$ cat src/rtl/uart_ecc_pkg.sv
// Shared types and constant helpers for the Hamming-protected UART transmitter
// and the receiver-side checker that reuses hamming_enc.
package uart_ecc_pkg;

  typedef enum logic [1:0] {
    IDLE      = 2'd0,
    START_BIT = 2'd1,
    CODE_BITS = 2'd2,
    STOP_BIT  = 2'd3
  } state_t;

  localparam logic LINE_IDLE = 1'b1;

  function automatic int code_len(int data_w);
    case (data_w)
      4:       return 7;
      11:      return 15;
      default: return 12;
    endcase
  endfunction

  function automatic int parity_cnt(int data_w);
    return (data_w == 4) ? 3 : 4;
  endfunction

  function automatic bit is_pow2(int p);
    return (p > 0) && ((p & (p - 1)) == 0);
  endfunction

  // Payload bit index carried at codeword position p: data fills from position n downward.
  function automatic int data_index(int n, int p);
    int idx;
    idx = 0;
    for (int q = n; q > p; q--) begin
      if (!is_pow2(q)) idx++;
    end
    return idx;
  endfunction

  // Bit q-1 set for every position q whose index has bit k set.
  function automatic logic [15:0] cover_mask(int k);
    logic [15:0] m;
    m = '0;
    for (int q = 1; q <= 16; q++) begin
      if (((q >> k) & 1) == 1) m[q-1] = 1'b1;
    end
    return m;
  endfunction

endpackage

$ cat src/rtl/hamming_enc.sv
// Combinational even-parity Hamming encoder; code bit i-1 carries position i,
// with an optional overall-parity bit appended above position N.
module hamming_enc
  import uart_ecc_pkg::*;
#(
  parameter int DATA_W = 8,
  parameter int SECDED = 0
) (
  input  logic [DATA_W-1:0]                   data,
  output logic [code_len(DATA_W)+SECDED-1:0]  code
);

  localparam int N = code_len(DATA_W);
  localparam int P = parity_cnt(DATA_W);

  logic [N-1:0] spread;
  logic [N-1:0] cw;
  logic [P-1:0] par;

  // Check positions are zero in spread so each mask XOR sees only payload bits.
  for (genvar p = 1; p <= N; p++) begin : g_pos
    if (is_pow2(p)) begin : g_chk_slot
      assign spread[p-1] = 1'b0;
      assign cw[p-1]     = par[$clog2(p)];
    end else begin : g_data_slot
      assign spread[p-1] = data[data_index(N, p)];
      assign cw[p-1]     = spread[p-1];
    end
  end

  for (genvar k = 0; k < P; k++) begin : g_par
    assign par[k] = ^(spread & N'(cover_mask(k)));
  end

  if (SECDED == 1) begin : g_secded
    assign code = {^cw, cw};
  end else begin : g_sec
    assign code = cw;
  end

endmodule

$ cat src/rtl/uart_tx_ecc.sv
// UART transmitter: start bit, Hamming codeword (LSB position first), optional
// overall parity, then 1 or 2 stop bits. tx/busy/tx_done are registered.
module uart_tx_ecc
  import uart_ecc_pkg::*;
#(
  parameter int CYCLES_PER_BIT = 434,
  parameter int DATA_W         = 8,
  parameter int SECDED         = 0,
  parameter int STOP_BITS      = 1
) (
  input  logic              clk_50M,
  input  logic              rst,
  input  logic              in_valid,
  input  logic [DATA_W-1:0] in_data,
  output logic              in_ready,
  output logic              tx,
  output logic              busy,
  output logic              tx_done,
  output logic [1:0]        state
);

  localparam int N     = code_len(DATA_W);
  localparam int CW    = N + SECDED;
  localparam int CYC_W = (CYCLES_PER_BIT > 1) ? $clog2(CYCLES_PER_BIT) : 1;
  localparam int BIT_W = $clog2(N + 2);

  localparam logic [CYC_W-1:0] CYC_LAST  = CYC_W'(CYCLES_PER_BIT - 1);
  localparam logic [BIT_W-1:0] CODE_LAST = BIT_W'(CW - 1);
  localparam logic [BIT_W-1:0] STOP_LAST = BIT_W'(STOP_BITS - 1);

  state_t            state_q, state_n;
  logic [CYC_W-1:0]  cyc_q, cyc_n;
  logic [BIT_W-1:0]  bit_q, bit_n;
  logic [CW-1:0]     shreg_q, shreg_n;
  logic [CW-1:0]     code;
  logic              tx_q, tx_n;
  logic              busy_q, busy_n;
  logic              done_q, done_n;

  hamming_enc #(.DATA_W(DATA_W), .SECDED(SECDED)) u_enc (
    .data (in_data),
    .code (code)
  );

  // Handshake: a word transfers on a rising edge where in_valid && in_ready;
  // in_ready is high only in IDLE outside reset, and in_data is sampled only then.
  assign in_ready = (state_q == IDLE) && !rst;
  assign tx       = tx_q;
  assign busy     = busy_q;
  assign tx_done  = done_q;
  assign state    = state_q;

  always_comb begin
    state_n = state_q;
    cyc_n   = cyc_q;
    bit_n   = bit_q;
    shreg_n = shreg_q;
    tx_n    = tx_q;
    done_n  = 1'b0;
    case (state_q)
      IDLE: begin
        tx_n = LINE_IDLE;
        if (in_valid && in_ready) begin
          state_n = START_BIT;
          shreg_n = code;
          cyc_n   = '0;
          bit_n   = '0;
          tx_n    = 1'b0;
        end
      end
      START_BIT: begin
        cyc_n = cyc_q + 1'b1;
        if (cyc_q == CYC_LAST) begin
          cyc_n   = '0;
          state_n = CODE_BITS;
          tx_n    = shreg_q[0];
          shreg_n = shreg_q >> 1;
        end
      end
      CODE_BITS: begin
        cyc_n = cyc_q + 1'b1;
        if (cyc_q == CYC_LAST) begin
          cyc_n = '0;
          if (bit_q == CODE_LAST) begin
            state_n = STOP_BIT;
            bit_n   = '0;
            tx_n    = LINE_IDLE;
          end else begin
            bit_n   = bit_q + 1'b1;
            tx_n    = shreg_q[0];
            shreg_n = shreg_q >> 1;
          end
        end
      end
      STOP_BIT: begin
        cyc_n = cyc_q + 1'b1;
        if (cyc_q == CYC_LAST) begin
          cyc_n = '0;
          if (bit_q == STOP_LAST) begin
            state_n = IDLE;
            bit_n   = '0;
            done_n  = 1'b1;
          end else begin
            bit_n = bit_q + 1'b1;
          end
        end
      end
      default: begin
        state_n = IDLE;
        tx_n    = LINE_IDLE;
      end
    endcase
    busy_n = (state_n != IDLE);
  end

  always_ff @(posedge clk_50M) begin
    if (rst) begin
      state_q <= IDLE;
      cyc_q   <= '0;
      bit_q   <= '0;
      shreg_q <= '0;
      tx_q    <= LINE_IDLE;
      busy_q  <= 1'b0;
      done_q  <= 1'b0;
    end else begin
      state_q <= state_n;
      cyc_q   <= cyc_n;
      bit_q   <= bit_n;
      shreg_q <= shreg_n;
      tx_q    <= tx_n;
      busy_q  <= busy_n;
      done_q  <= done_n;
    end
  end

endmodule

$ cat config.mk
export PLATFORM = ihp-sg13g2
export DESIGN_NAME = uart_tx_ecc
export DESIGN_NICKNAME = d
export VERILOG_FILES = /design/src/rtl/uart_ecc_pkg.sv /design/src/rtl/hamming_enc.sv /design/src/rtl/uart_tx_ecc.sv
export SDC_FILE = /design/constraint.sdc
export NUM_CORES = 1
export LEC_CHECK = 0
export BUFFER_PORTS_ARGS = -buffer_cell sg13g2_buf_2
export CORE_MARGIN = 20
export CORE_UTILIZATION = 40
export CTS_BUF_LIST = sg13g2_buf_8
export DETAILED_ROUTE_END_ITERATION = 10
export GPL_TIMING_DRIVEN = 0
export PLACE_DENSITY = 0.65
export REMOVE_ABC_BUFFERS = 1
export SLEW_MARGIN = 25
export SYNTH_ARGS = -nofsm -noshare
export SYNTH_HDL_FRONTEND = slang
export SYNTH_SLANG_ARGS = --single-unit
$ cat constraint.sdc
create_clock -name clk_50M -period 1.87 [get_ports clk_50M]
set_input_delay 0.561 -clock clk_50M [delete_from_list [all_inputs] [get_ports clk_50M]]
set_output_delay 0.561 -clock clk_50M [all_outputs]
set_load 0.005 [all_outputs]
# --- Word level (Yosys, flattened, before mapping) ---
# Cells that the tools add are included.
totals:
  in_bits: 11
  reg_bits: 30
  elab_cells: 65
classes:
  n_eq_ne: 10
  reduce_logical: 17
  bitwise_logic: 2
  n_addsub: 2
  muxes: 27
op_table:
  columns: ["operator", "n"]
  rows:
  - ["12-bit 2-to-1 mux", 4]
  - ["12-bit parity", 4]
  - ["12-bit case mux with 3 select lines", 1]
  - ["4-bit 2-to-1 mux", 5]
  - ["9-bit 2-to-1 mux", 2]
  - ["9-bit case mux with 2 select lines", 1]
  - ["2-bit 2-to-1 mux", 6]
  - ["4-bit case mux with 3 select lines", 1]
  - ["9-bit by 1-bit adder with 9-bit output, second input constant", 1]
  - ["9-bit equality test, second input constant", 1]
  - ["2-bit != test, second input constant", 4]
  - ["2-bit case mux with 4 select lines", 1]
  - ["3-bit nonzero test", 2]
  - ["3-bit OR reduction", 2]
  - ["1-bit 2-to-1 mux", 5]
  - ["5-bit AND reduction", 1]
  - ["4-bit by 1-bit adder with 4-bit output, second input constant", 1]
  - ["2-bit equality test, second input constant", 2]
  - ["4-bit equality test, second input constant", 1]
  - ["4-bit logical NOT", 1]
  - ["4-bit AND reduction", 1]
  - ["1-bit case mux with 3 select lines", 1]
  - ["3-bit AND reduction", 1]
  - ["2-bit by 1-bit equality test with 1-bit output, second input constant", 1]
  - ["other kinds (6)", 8]

# --- Longest topological paths before layout ---
# Gate-level depths: netlist (run 1).
logic_depth:
  ltp_word: 6
  mapped_depth: 9
  mapped_depth_nobuf: 6

# --- By module ---
# A second synthesis (run 1) with hierarchy kept.
unflattened:
  cells_unflattened: 229
  area_unflattened_um2: 3608.7
by_module_without_submodules:
  columns: ["module", "instances", "area_each_um2", "cells_each"]
  rows:
  - ["uart_tx_ecc", 1, 3376.5, 209]
  - ["hamming_enc", 1, 232.2, 20]

# --- Worst setup path before layout (run 1) ---
# OpenSTA, ideal clock, no wires.
synth_path:
  kind: "input to output"
  start: "input port rst"
  end: "output port in_ready"
  path_stages: 2
  path_slack_ns: 0.559
  t_arrival_ns: 0.750
  path_cell_list: "buf_1 nor2_1"
synth_between:
  elab_chain_len: 2
synth_lines:
  columns: ["item", "line_no", "text"]
  rows:
  - ["start, declared", "uart_tx_ecc.sv:12", "input logic rst,"]
  - ["1-bit logical NOT", "uart_tx_ecc.sv:47", "assign in_ready = (state_q == IDLE) && !rst;"]
  - ["1-bit logical AND", "uart_tx_ecc.sv:47", null]
  - ["end, declared", "uart_tx_ecc.sv:15", "output logic in_ready,"]
# No other way between the ends.

# --- Worst setup path after layout (run 1) ---
# Ends and elaborated chain as after synthesis.

==> key figures, run 1 <==
Power
  • Leak pwr: 265 nW
  • Worst VDD drop: 2.42 mV
  • Clk pwr share: 0.346
  • Comb pwr share: 0.085
  • Power share of the sequential group: 0.569
  • PD cells: 413 nW/µm²
  • Total power: 1.58 mW
  • Switch Pwr: about 0.27 mW
  • Internal power: 1.31 mW
  • Net Sw Frac: 0.171

Cells and area
  • Area Growth Syn to Fin: 16.7%
  • Layout cell share with drive strength beyond 1: 0.103
  • Register Area: 1470 µm²
  • Most frequent cells in the layout: dfrbpq_1 (30), tiehi (30), a21oi_1 (25)
  • Fin nets: 283
  • ANT cells: 0
  • Fill cells: 472
  • Multi-input gate area: 1620 µm²
  • Final Core Density: 0.489

Floorplan
  • # Taps: 0
  • # IOs: 17
  • Die width: around 130 µm
  • Die Y: 131 µm
  • Die ar.: 17100 µm²
  • Core Box Area: 7850 µm²
  • Initial core utilization: 0.419
  • Rows: 23

STA
  • RSZ-0062 raised after global routing: no
  • Hold WS: 0.293 ns
  • Hold Fails Final Rpt: 0
  • Tcrit/Tclk final: 0.909
  • Worst rel slew slack: 0.886
  • Setup Skew: 0.00199 ns
  • Tmin final: 1.70 ns
  • Total negative slack: 0 ns
  • Finish-stage setup viols: 0
  • Worst Tran Pin Value: 0.286 ns
  • FMAX: 0.588 GHz
  • Slew Limit Fails: 0
  • Number of max-fanout violations in the final report: 0

Clock tree
  • Clk pin slew, worst setup/hold paths: 0.02 ns
  • H-tree levels: 3
  • Clock Latency Late Sink: 0.17 ns
  • Clock sink total: 30
  • Cts hold-fix bufs: 0
  • Clock Tree Buf Depth: 2
  • Clock root cell: buf_8
  • TritonCTS clock tree: built
  • Setup bufs post-CTS: 0
  • PostCTS Resize Cnt: 0
  • CTS Buf Count: 9

Critical path
  • Setup crit start kind: input pin
  • FF-to-FF path depth: 9
  • CP required: roughly 1.3 ns
  • Worst-path maximum fanout: 8
  • Crit. End Element: output port
  • Worst EP arrival: 1.14 ns
  • Setup CP Type: in2out

Drt
  • DR top layer: Metal4
  • Routed wire length: 5400 µm
  • Metal3 routed WL: 2310 µm
  • Vias per inst: between 5 and 6
  • Drt wl/cell: between 15 and 20 µm
  • DRC Markers: 0
  • WL Metal4: slightly below 100 µm
  • Drt initial violations: 59
  • Drt pass-1 iters: 4
  • Post-DRT Antenna Nets: 0
  • Via count: 1506
  • Wire length on Metal2: 3000 µm

Global route
  • First-pass GRT wire length: 9240 µm
  • GRT overflow: 0
  • Largest net degree at the start of global routing: 9
  • Gr usage total: 0.0479
  • Initial antenna violation count: 0
  • Vias in the first global route: roughly 1600

Yosys
  • Synth Instances: 214
  • Syn Std Cell Area: 3290 µm²
  • Primary FF master, synth: dfrbpq_1
  • Synth unique cells: 31
  • Synth Warn #: 1
  • Avg Inst Size Synth: 15.4 µm²
  • Register area share after synthesis: 0.447
  • Synth Register Bits: 30

Outcome
  • Status: finished clean

Worst hold path
  • WHS Path Cells: 2
  • Hold WC Path Type: reg2reg

Placed design
  • Port bufs: 16
  • GPL Wtd Cong: about 0.49
  • Final HPWL from detailed placement: 4120 µm

Job
  • Max-cap violations: 0
[synth_stat cells (all sizes together) (2+ instances only)]
| cell | count | share of area |
|---|---|---|
| inv | 9 | 0.015 |
| a221oi | 2 | 0.0088 |
| and2 | 3 | 0.0083 |
| buf | 13 | 0.043 |
| nor2 | 15 | 0.033 |
| nand4 | 3 | 0.0099 |
| dfrbpq | 30 | 0.45 |
| and3 | 2 | 0.0077 |
| and4 | 2 | 0.0088 |
| a21oi | 26 | 0.073 |
| nand2b | 12 | 0.033 |
| mux2 | 10 | 0.055 |
| nand2 | 25 | 0.056 |
| nor2b | 8 | 0.023 |
| or2 | 2 | 0.0055 |
| nand3 | 8 | 0.022 |
| o21ai | 12 | 0.033 |
| nor3 | 11 | 0.030 |
| a22oi | 2 | 0.0066 |
| xnor2 | 14 | 0.062 |
[sequential cells by signal, summed over array words and instances, names as in the netlist]
register,flops
cyc_q,9
bit_q,4
busy,1
tx_done,1
shreg_q,12
tx,1
state,2
[through the flow]
| stage | area (µm²) | cells | worst slack (ns) |
|---|---|---|---|
| after detailed placement | 3610 | 261 | -0.0152 |
| after CTS | 3830 | 272 | 0.150 |
| after global routing | 3830 | 272 | 0.0330 |
| after floorplan | 3360 | 230 | 0.615 |
| after global placement | 3500 | 246 | 0.109 |
| final | 3830 | 272 | 0.169 |
[cell type report]
class,count,share of cell area
multi-input cells,161,0.423
repair buffers,31,0.0663
clock buffers,9,0.0554
inverters,9,0.0128
flip-flops and latches,30,0.383
clock inverters,2,0.00284
tie cells,30,0.0568
[power by group through the flow]
| stage | combinational (mW) | clock (mW) | sequential, mW |
|---|---|---|---|
| after floorplan | 0.0900 | 0 | 0.907 |
| after global placement | 0.125 | 0 | 0.909 |
| after detailed placement | 0.136 | 0 | 0.908 |
| after CTS | 0.136 | 0.560 | 0.901 |
| after global routing | 0.152 | 0.587 | 0.902 |
| final | 0.135 | 0.547 | 0.901 |
[final timing paths]
path	start	slack [ns]	end
worst max-delay path	rst	0.17	in_ready
worst min-delay path	shreg_q[4]$_SDFFE_PP0P_	0.29	shreg_q[4]$_SDFFE_PP0P_
worst max register to register	state[1]$_SDFF_PP0_	0.30	shreg_q[10]$_SDFFE_PP0P_
worst min register to register	shreg_q[4]$_SDFFE_PP0P_	0.29	shreg_q[4]$_SDFFE_PP0P_
[worst max-delay path, stage by stage]
cell and delay (ns):
buf_2 0.07, buf_1 0.13, buf_1 0.17, nor2_1 0.11, buf_2 0.10
[routing by layer]
metal	GRT usage	vias to the layer above
Metal1	-	837
Metal2	0.127	652
Metal3	0.0717	17
Metal4	0	0
Metal5	0	-
[logic make-up after synthesis]
logic type             count (synthesis)  synth area share
multiplexers                          10            0.0552
AO/OA/AOI/OAI                         43             0.126
other                                  1           0.00221
AND/OR/NAND/NOR                       94             0.250
flip-flops                            30             0.447
XOR/XNOR                              14            0.0618
buffers and inverters                 22            0.0574
Power figures use the tool's default switching activity.
==> run 2, diff against run 1 <==
Settings changed: BUFFER_PORTS_ARGS -buffer_cell sg13g2_buf_2 to -buffer_cell sg13g2_buf_1.
==> key figures, run 2 (synthesis results as in run 1) <==
Drt
  • Vias per inst: 5.50 (was 5.54)
  • Drt wl/cell: 19.9 µm (about the same)
  • Via count: 1496 (was 1506)
  • DRC Markers: 0 (unchanged)
  • Drt pass-1 iters: 4 (unchanged)
  • Wire length on Metal2: 3120 µm (was 3000 µm)
  • Drt initial violations: 80 (was 59)
  • Routed wire length: 5420 µm (was 5400 µm)
  • Metal3 routed WL: 2240 µm (was 2310 µm)
  • DR top layer: Metal4 (unchanged)
  • Post-DRT Antenna Nets: 0 (unchanged)
  • WL Metal4: 58 µm (was 98 µm)

Clock tree
  • CTS Buf Count: 9 (unchanged)
  • TritonCTS clock tree: built (unchanged)
  • Cts hold-fix bufs: 0 (unchanged)
  • Clk pin slew, worst setup/hold paths: 0.03 ns (was 0.02 ns)
  • H-tree levels: 3 (unchanged)
  • Clock Tree Buf Depth: 2 (unchanged)
  • Clock sink total: 30 (unchanged)
  • Clock Latency Late Sink: 0.17 ns (about the same)
  • Clock root cell: buf_8 (unchanged)

Cells and area
  • Most common cell after layout, fill and taps aside: buf_1
  • Layout cell share with drive strength beyond 1: 0.0478 (was 0.103)
  • ANT cells: 0 (unchanged)
  • Largest registers: shreg_q: 12 flops, cyc_q: 9 flops, bit_q: 4 flops (unchanged)
  • Multi-input gate area: 1630 µm² (was 1620 µm²)
  • Area Growth Syn to Fin: 16.0% (was 16.7%)
  • Fin nets: 283 (unchanged)
  • Register Area: 1470 µm² (unchanged)
  • Final Core Density: 0.486 (was 0.489)
  • Fill cells: 479 (was 472)
  • Most frequent cells in the layout: buf_1 (31), dfrbpq_1 (30), tiehi (30) (was dfrbpq_1 (30), tiehi (30), a21oi_1 (25))
  • Max reg flops: 12 (unchanged)
  • Biggest register: shreg_q (unchanged)

Critical path
  • CP top delay family: buffers and inverters (unchanged)
  • Setup CP Type: in2out (unchanged)
  • Top cell by count, worst path: buf_1
  • Worst-path maximum fanout: 8 (unchanged)
  • CP required: 1.31 ns (about the same)
  • CP max stage delay: 0.20 ns (was 0.17 ns)
  • FF-to-FF path depth: 9 (unchanged)
  • Crit. End Element: output port (unchanged)
  • Crit path cell chain: buf_1, buf_1, buf_1, nor2_1, buf_1 (was buf_2, buf_1, buf_1, nor2_1, buf_2)
  • Setup crit start kind: input pin (unchanged)
  • CP bufs+invs: 4 (unchanged)
  • Worst EP arrival: 1.20 ns (was 1.14 ns)
  • Worst r2r dst: shreg_q[9]$_SDFFE_PP0P_ (was shreg_q[10]$_SDFFE_PP0P_)
  • Slowest library cell on the worst path: buf_1 (unchanged)
  • Worst r2r src: state[1]$_SDFF_PP0_ (unchanged)
  • R2R Setup Slk: 0.36 ns (was 0.30 ns)

STA
  • Worst rel slew slack: 0.883 (was 0.886)
  • Tcrit/Tclk final: 0.942 (was 0.909)
  • Worst Tran Pin Value: 0.293 ns (was 0.286 ns)
  • Number of max-fanout violations in the final report: 0 (unchanged)
  • Tmin final: 1.76 ns (was 1.70 ns)
  • Hold Fails Final Rpt: 0 (unchanged)
  • Setup Skew: 0.00206 ns (was 0.00199 ns)
  • Finish-stage setup viols: 0 (unchanged)
  • Slew Limit Fails: 0 (unchanged)
  • RSZ-0062 raised after global routing: no (unchanged)
  • FMAX: 0.568 GHz (was 0.588 GHz)

Floorplan
  • Core Box Area: 7850 µm² (unchanged)
  • Initial core utilization: 0.419 (unchanged)
  • Rows: 23 (unchanged)
  • # IOs: 17 (unchanged)
  • # Taps: 0 (unchanged)
  • Die ar.: 17100 µm² (unchanged)
  • Die Y: 131 µm (unchanged)
  • Die width: 131 µm (unchanged)

Power
  • Switch Pwr: 0.269 mW (was 0.272 mW)
  • Internal power: 1.31 mW (about the same)
  • PD cells: 414 nW/µm² (was 413 nW/µm²)
  • Total power: 1.58 mW (about the same)
  • Comb pwr share: 0.084 (was 0.085)
  • Net Sw Frac: 0.171 (about the same)
  • Worst VDD drop: 2.21 mV (was 2.42 mV)
  • Power share of the sequential group: 0.571 (was 0.569)
  • Leak pwr: 266 nW (was 265 nW)
  • Clk pwr share: 0.345 (was 0.346)

Placed design
  • Final HPWL from detailed placement: 4100 µm (was 4120 µm)
  • Port bufs: 16 (unchanged)
  • GPL Wtd Cong: 0.489 (unchanged)

Outcome
  • Status: finished clean (unchanged)

Global route
  • Initial antenna violation count: 0 (unchanged)
  • First-pass GRT wire length: 9010 µm (was 9240 µm)
  • GRT overflow: 0 (unchanged)
  • Gr usage total: 0.0475 (was 0.0479)
  • Largest net degree at the start of global routing: 9 (unchanged)
  • Vias in the first global route: 1494 (was 1567)

Worst hold path
  • Hold WC Path Type: reg2reg (unchanged)
  • Min-Delay Endpoint: shreg_q[6]$_SDFFE_PP0P_ (was shreg_q[4]$_SDFFE_PP0P_)
  • Hold Startpoint: shreg_q[6]$_SDFFE_PP0P_ (was shreg_q[4]$_SDFFE_PP0P_)
  • WHS Path Cells: 2 (unchanged)

Job
  • Max-cap violations: 0 (unchanged)
==> run 2: changes by cell type in the layout (fill, tap and decap cells not counted) <==
cell,change
buf_2,-16
nor3_1,-1
buf_1,+16
nor3_2,+1
==> run 2: repair_timing <==
item                                    CTS  global route
endpoints found under the hold margin     0             0
endpoints found under the setup margin    0            10
setup buffers                             0             0
resized for setup                         0             1
==> run 2: power by group through the flow <==
stage               Combinational, mW  Clock [mW]  Sequential [mW]
floorplan                      0.0900           0            0.907
global placement                0.122           0            0.909
detailed placement              0.131           0            0.908
CTS                             0.132       0.556            0.901
global route                    0.148       0.582            0.902
finish                          0.133       0.544            0.901
==> run 2: worst min-delay path, cell delays in order (launching register included) <==
cell and delay [ns]:
dfrbpq_1 0.17, nand2_1 0.03, a21oi_1 0.05
==> run 2: through the flow <==
step	cell area (µm²)	cells	hold WS, ns	worst slack (ns)	TNS [ns]
floorplan	3360	230	0.266	0.615	0
global placement	3470	246	0.285	-0.233	-2.66
detailed placement	3580	261	0.291	-0.0642	-0.607
CTS	3800	272	0.297	0.0968	0
global route	3810	272	0.309	0.0126	0
finish	3810	272	0.295	0.109	0
==> run 2: layer usage <==
layer | track usage | up-vias
Metal5 | 0 | -
Metal3 | 0.0664 | 14
Metal2 | 0.132 | 644
Metal4 | 0 | 0
Metal1 | - | 838
==> run 2: area by class of cell <==
type	instances	area share
clock buffers	9	0.0557
clock inverters	2	0.00286
inverters	9	0.0129
multi-input cells	161	0.427
flip-flops and latches	30	0.386
tie cells	30	0.0571
repair buffers	31	0.0590
==> run 2: worst max-delay path by stage <==
stage               cells past startpoint                       end     start  slack [ns]
global placement                        5   shreg_q[7]$_SDFFE_PP0P_       rst       -0.23
CTS                                     5                  in_ready       rst         0.1
global route                            5                  in_ready       rst        0.01
detailed placement                      9   shreg_q[7]$_SDFFE_PP0P_       rst       -0.06
floorplan                               5  shreg_q[10]$_SDFFE_PP0P_  in_valid        0.61
finish                                  5                  in_ready       rst        0.11
==> run 3, diff against run 2 <==
Settings changed: MAX_ROUTING_LAYER set to Metal4.
Clock period 1.87 ns to 2.2 ns, I/O delays scaled along.
==> key figures, run 3 (synthesis results as in run 1) <==
Critical path
  • Worst-path maximum fanout: 8 (unchanged)
  • Crit. End Element: output port (unchanged)
  • Setup CP Type: in2out (unchanged)
  • CP required: 1.54 ns (was 1.31 ns)
  • Crit path cell chain: buf_1, buf_1, buf_1, nor2_1, buf_1 (unchanged)
  • Setup crit start kind: input pin (unchanged)
  • CP max stage delay: 0.20 ns (about the same)
  • Top cell by count, worst path: buf_1 (unchanged)
  • R2R Setup Slk: 0.60 ns (was 0.36 ns)
  • Worst EP arrival: 1.30 ns (was 1.20 ns)
  • Slowest library cell on the worst path: buf_1 (unchanged)

Floorplan
  • # Taps: 0 (unchanged)
  • Die ar.: 17100 µm² (unchanged)
  • Die Y: 131 µm (unchanged)
  • # IOs: 17 (unchanged)
  • Core Box Area: 7850 µm² (unchanged)
  • Initial core utilization: 0.419 (unchanged)
  • Die width: 131 µm (unchanged)
  • Rows: 23 (unchanged)

STA
  • Hold Fails Final Rpt: 0 (unchanged)
  • Setup Skew: 0.00202 ns (was 0.00206 ns)
  • RSZ-0062 raised after global routing: no (unchanged)
  • Number of max-fanout violations in the final report: 0 (unchanged)
  • Tcrit/Tclk final: 0.890
  • Slew Limit Fails: 0 (unchanged)
  • Worst Tran Pin Value: 0.292 ns (was 0.293 ns)
  • Tmin final: 1.96 ns
  • Finish-stage setup viols: 0 (unchanged)
  • FMAX: 0.511 GHz
  • Setup ws final: 0.243 ns (was 0.109 ns)
  • Worst rel slew slack: 0.884 (was 0.883)

Drt
  • WL Metal4: 68 µm (was 58 µm)
  • Via count: 1497 (was 1496)
  • Wire length on Metal2: 3090 µm (was 3120 µm)
  • Drt initial violations: 87 (was 80)
  • Drt wl/cell: 19.9 µm (about the same)
  • DRC Markers: 0 (unchanged)
  • Post-DRT Antenna Nets: 0 (unchanged)
  • Drt pass-1 iters: 4 (unchanged)
  • Metal3 routed WL: 2250 µm (was 2240 µm)
  • Vias per inst: 5.50 (about the same)
  • Routed wire length: 5400 µm (was 5420 µm)

Placed design
  • Pre-CTS setup slack: 0.167 ns (was -0.0642 ns)
  • GPL Wtd Cong: 0.581 (was 0.489)
  • Port bufs: 16 (unchanged)
  • Final HPWL from detailed placement: 4100 µm (unchanged)

Cells and area
  • Largest registers: shreg_q: 12 flops, cyc_q: 9 flops, bit_q: 4 flops (unchanged)
  • Register Area: 1470 µm² (unchanged)
  • Biggest register: shreg_q (unchanged)
  • Fill cells: 480 (was 479)
  • Max reg flops: 12 (unchanged)
  • Layout cell share with drive strength beyond 1: 0.0441 (was 0.0478)
  • Multi-input gate area: 1620 µm² (was 1630 µm²)
  • ANT cells: 0 (unchanged)
  • Fin nets: 283 (unchanged)
  • Most common cell after layout, fill and taps aside: buf_1 (unchanged)
  • Most frequent cells in the layout: buf_1 (31), dfrbpq_1 (30), tiehi (30) (unchanged)
  • Final Core Density: 0.485 (was 0.486)
  • Area Growth Syn to Fin: 15.8% (was 16.0%)

Clock tree
  • Clock sink total: 30 (unchanged)
  • PostCTS Resize Cnt: 0 (unchanged)
  • Cts hold-fix bufs: 0 (unchanged)
  • Setup bufs post-CTS: 0 (unchanged)
  • Clock root cell: buf_8 (unchanged)
  • CTS Buf Count: 9 (unchanged)
  • Clock Tree Buf Depth: 2 (unchanged)
  • Clock Latency Late Sink: 0.17 ns (about the same)
  • TritonCTS clock tree: built (unchanged)
  • H-tree levels: 3 (unchanged)
  • Clk pin slew, worst setup/hold paths: 0.03 ns (about the same)

Global route
  • Largest net degree at the start of global routing: 9 (unchanged)
  • Gr usage total: 0.0666 (was 0.0475)
  • First-pass GRT wire length: 9040 µm (was 9010 µm)
  • Vias in the first global route: 1497 (was 1494)
  • Initial antenna violation count: 0 (unchanged)
  • GRT overflow: 0 (unchanged)

Power
  • Worst VDD drop: 1.88 mV (was 2.21 mV)
  • PD cells: 352 nW/µm² (was 414 nW/µm²)
  • Leak pwr: 267 nW (was 266 nW)

Job
  • Max-cap violations: 0 (unchanged)

Worst hold path
  • Hold WC Path Type: reg2reg (unchanged)

Outcome
  • Status: finished clean (unchanged)
-- run 3: routing by layer --
layer / track usage / vias up / part of all wire
Metal1: - / 836 / -
Metal2: 0.134 / 643 / 0.57
Metal3: 0.0656 / 18 / 0.42
Metal4: 0 / 0 / 0.013
Metal5: - / - / 0
-- run 3: power breakdown --
part	internal [mW]	switching, mW
registers	0.760	0.00623
logic	0.0503	0.0618
clock network	0.302	0.159
total	1.11	0.227
-- run 3: area by class of cell --
cell class	count	area share
multi-input cells	161	0.426
clock buffers	9	0.0558
flip-flops and latches	30	0.386
repair buffers	31	0.0591
inverters	9	0.0129
tie cells	30	0.0572
clock inverters	2	0.00286
-- run 3: critical path: cells and delay by family --
kind	cells	cell delay, ns
buffers and inverters	4	0.56
AND/OR/NAND/NOR	1	0.08
-- run 3: final timing paths --
check | cells after the start | start | end
hold reg to reg | 2 | shreg_q[6]$_SDFFE_PP0P_ | shreg_q[6]$_SDFFE_PP0P_
hold / removal | 2 | shreg_q[6]$_SDFFE_PP0P_ | shreg_q[6]$_SDFFE_PP0P_
setup reg to reg | 9 | state[1]$_SDFF_PP0_ | shreg_q[9]$_SDFFE_PP0P_
setup / recovery | 5 | rst | in_ready
-- run 3: through the flow --
step | power, mW | std cells | hold WS, ns | TNS (ns) | area (µm²)
2_1_floorplan | 0.847 | 230 | 0.266 | 0 | 3360
3_3_place_gp | 0.876 | 246 | 0.285 | -0.00239 | 3470
3_5_place_dp | 0.884 | 261 | 0.291 | 0 | 3580
4_1_cts | 1.35 | 272 | 0.297 | 0 | 3800
5_1_grt | 1.39 | 272 | 0.309 | 0 | 3800
6_report | 1.34 | 272 | 0.295 | 0 | 3800
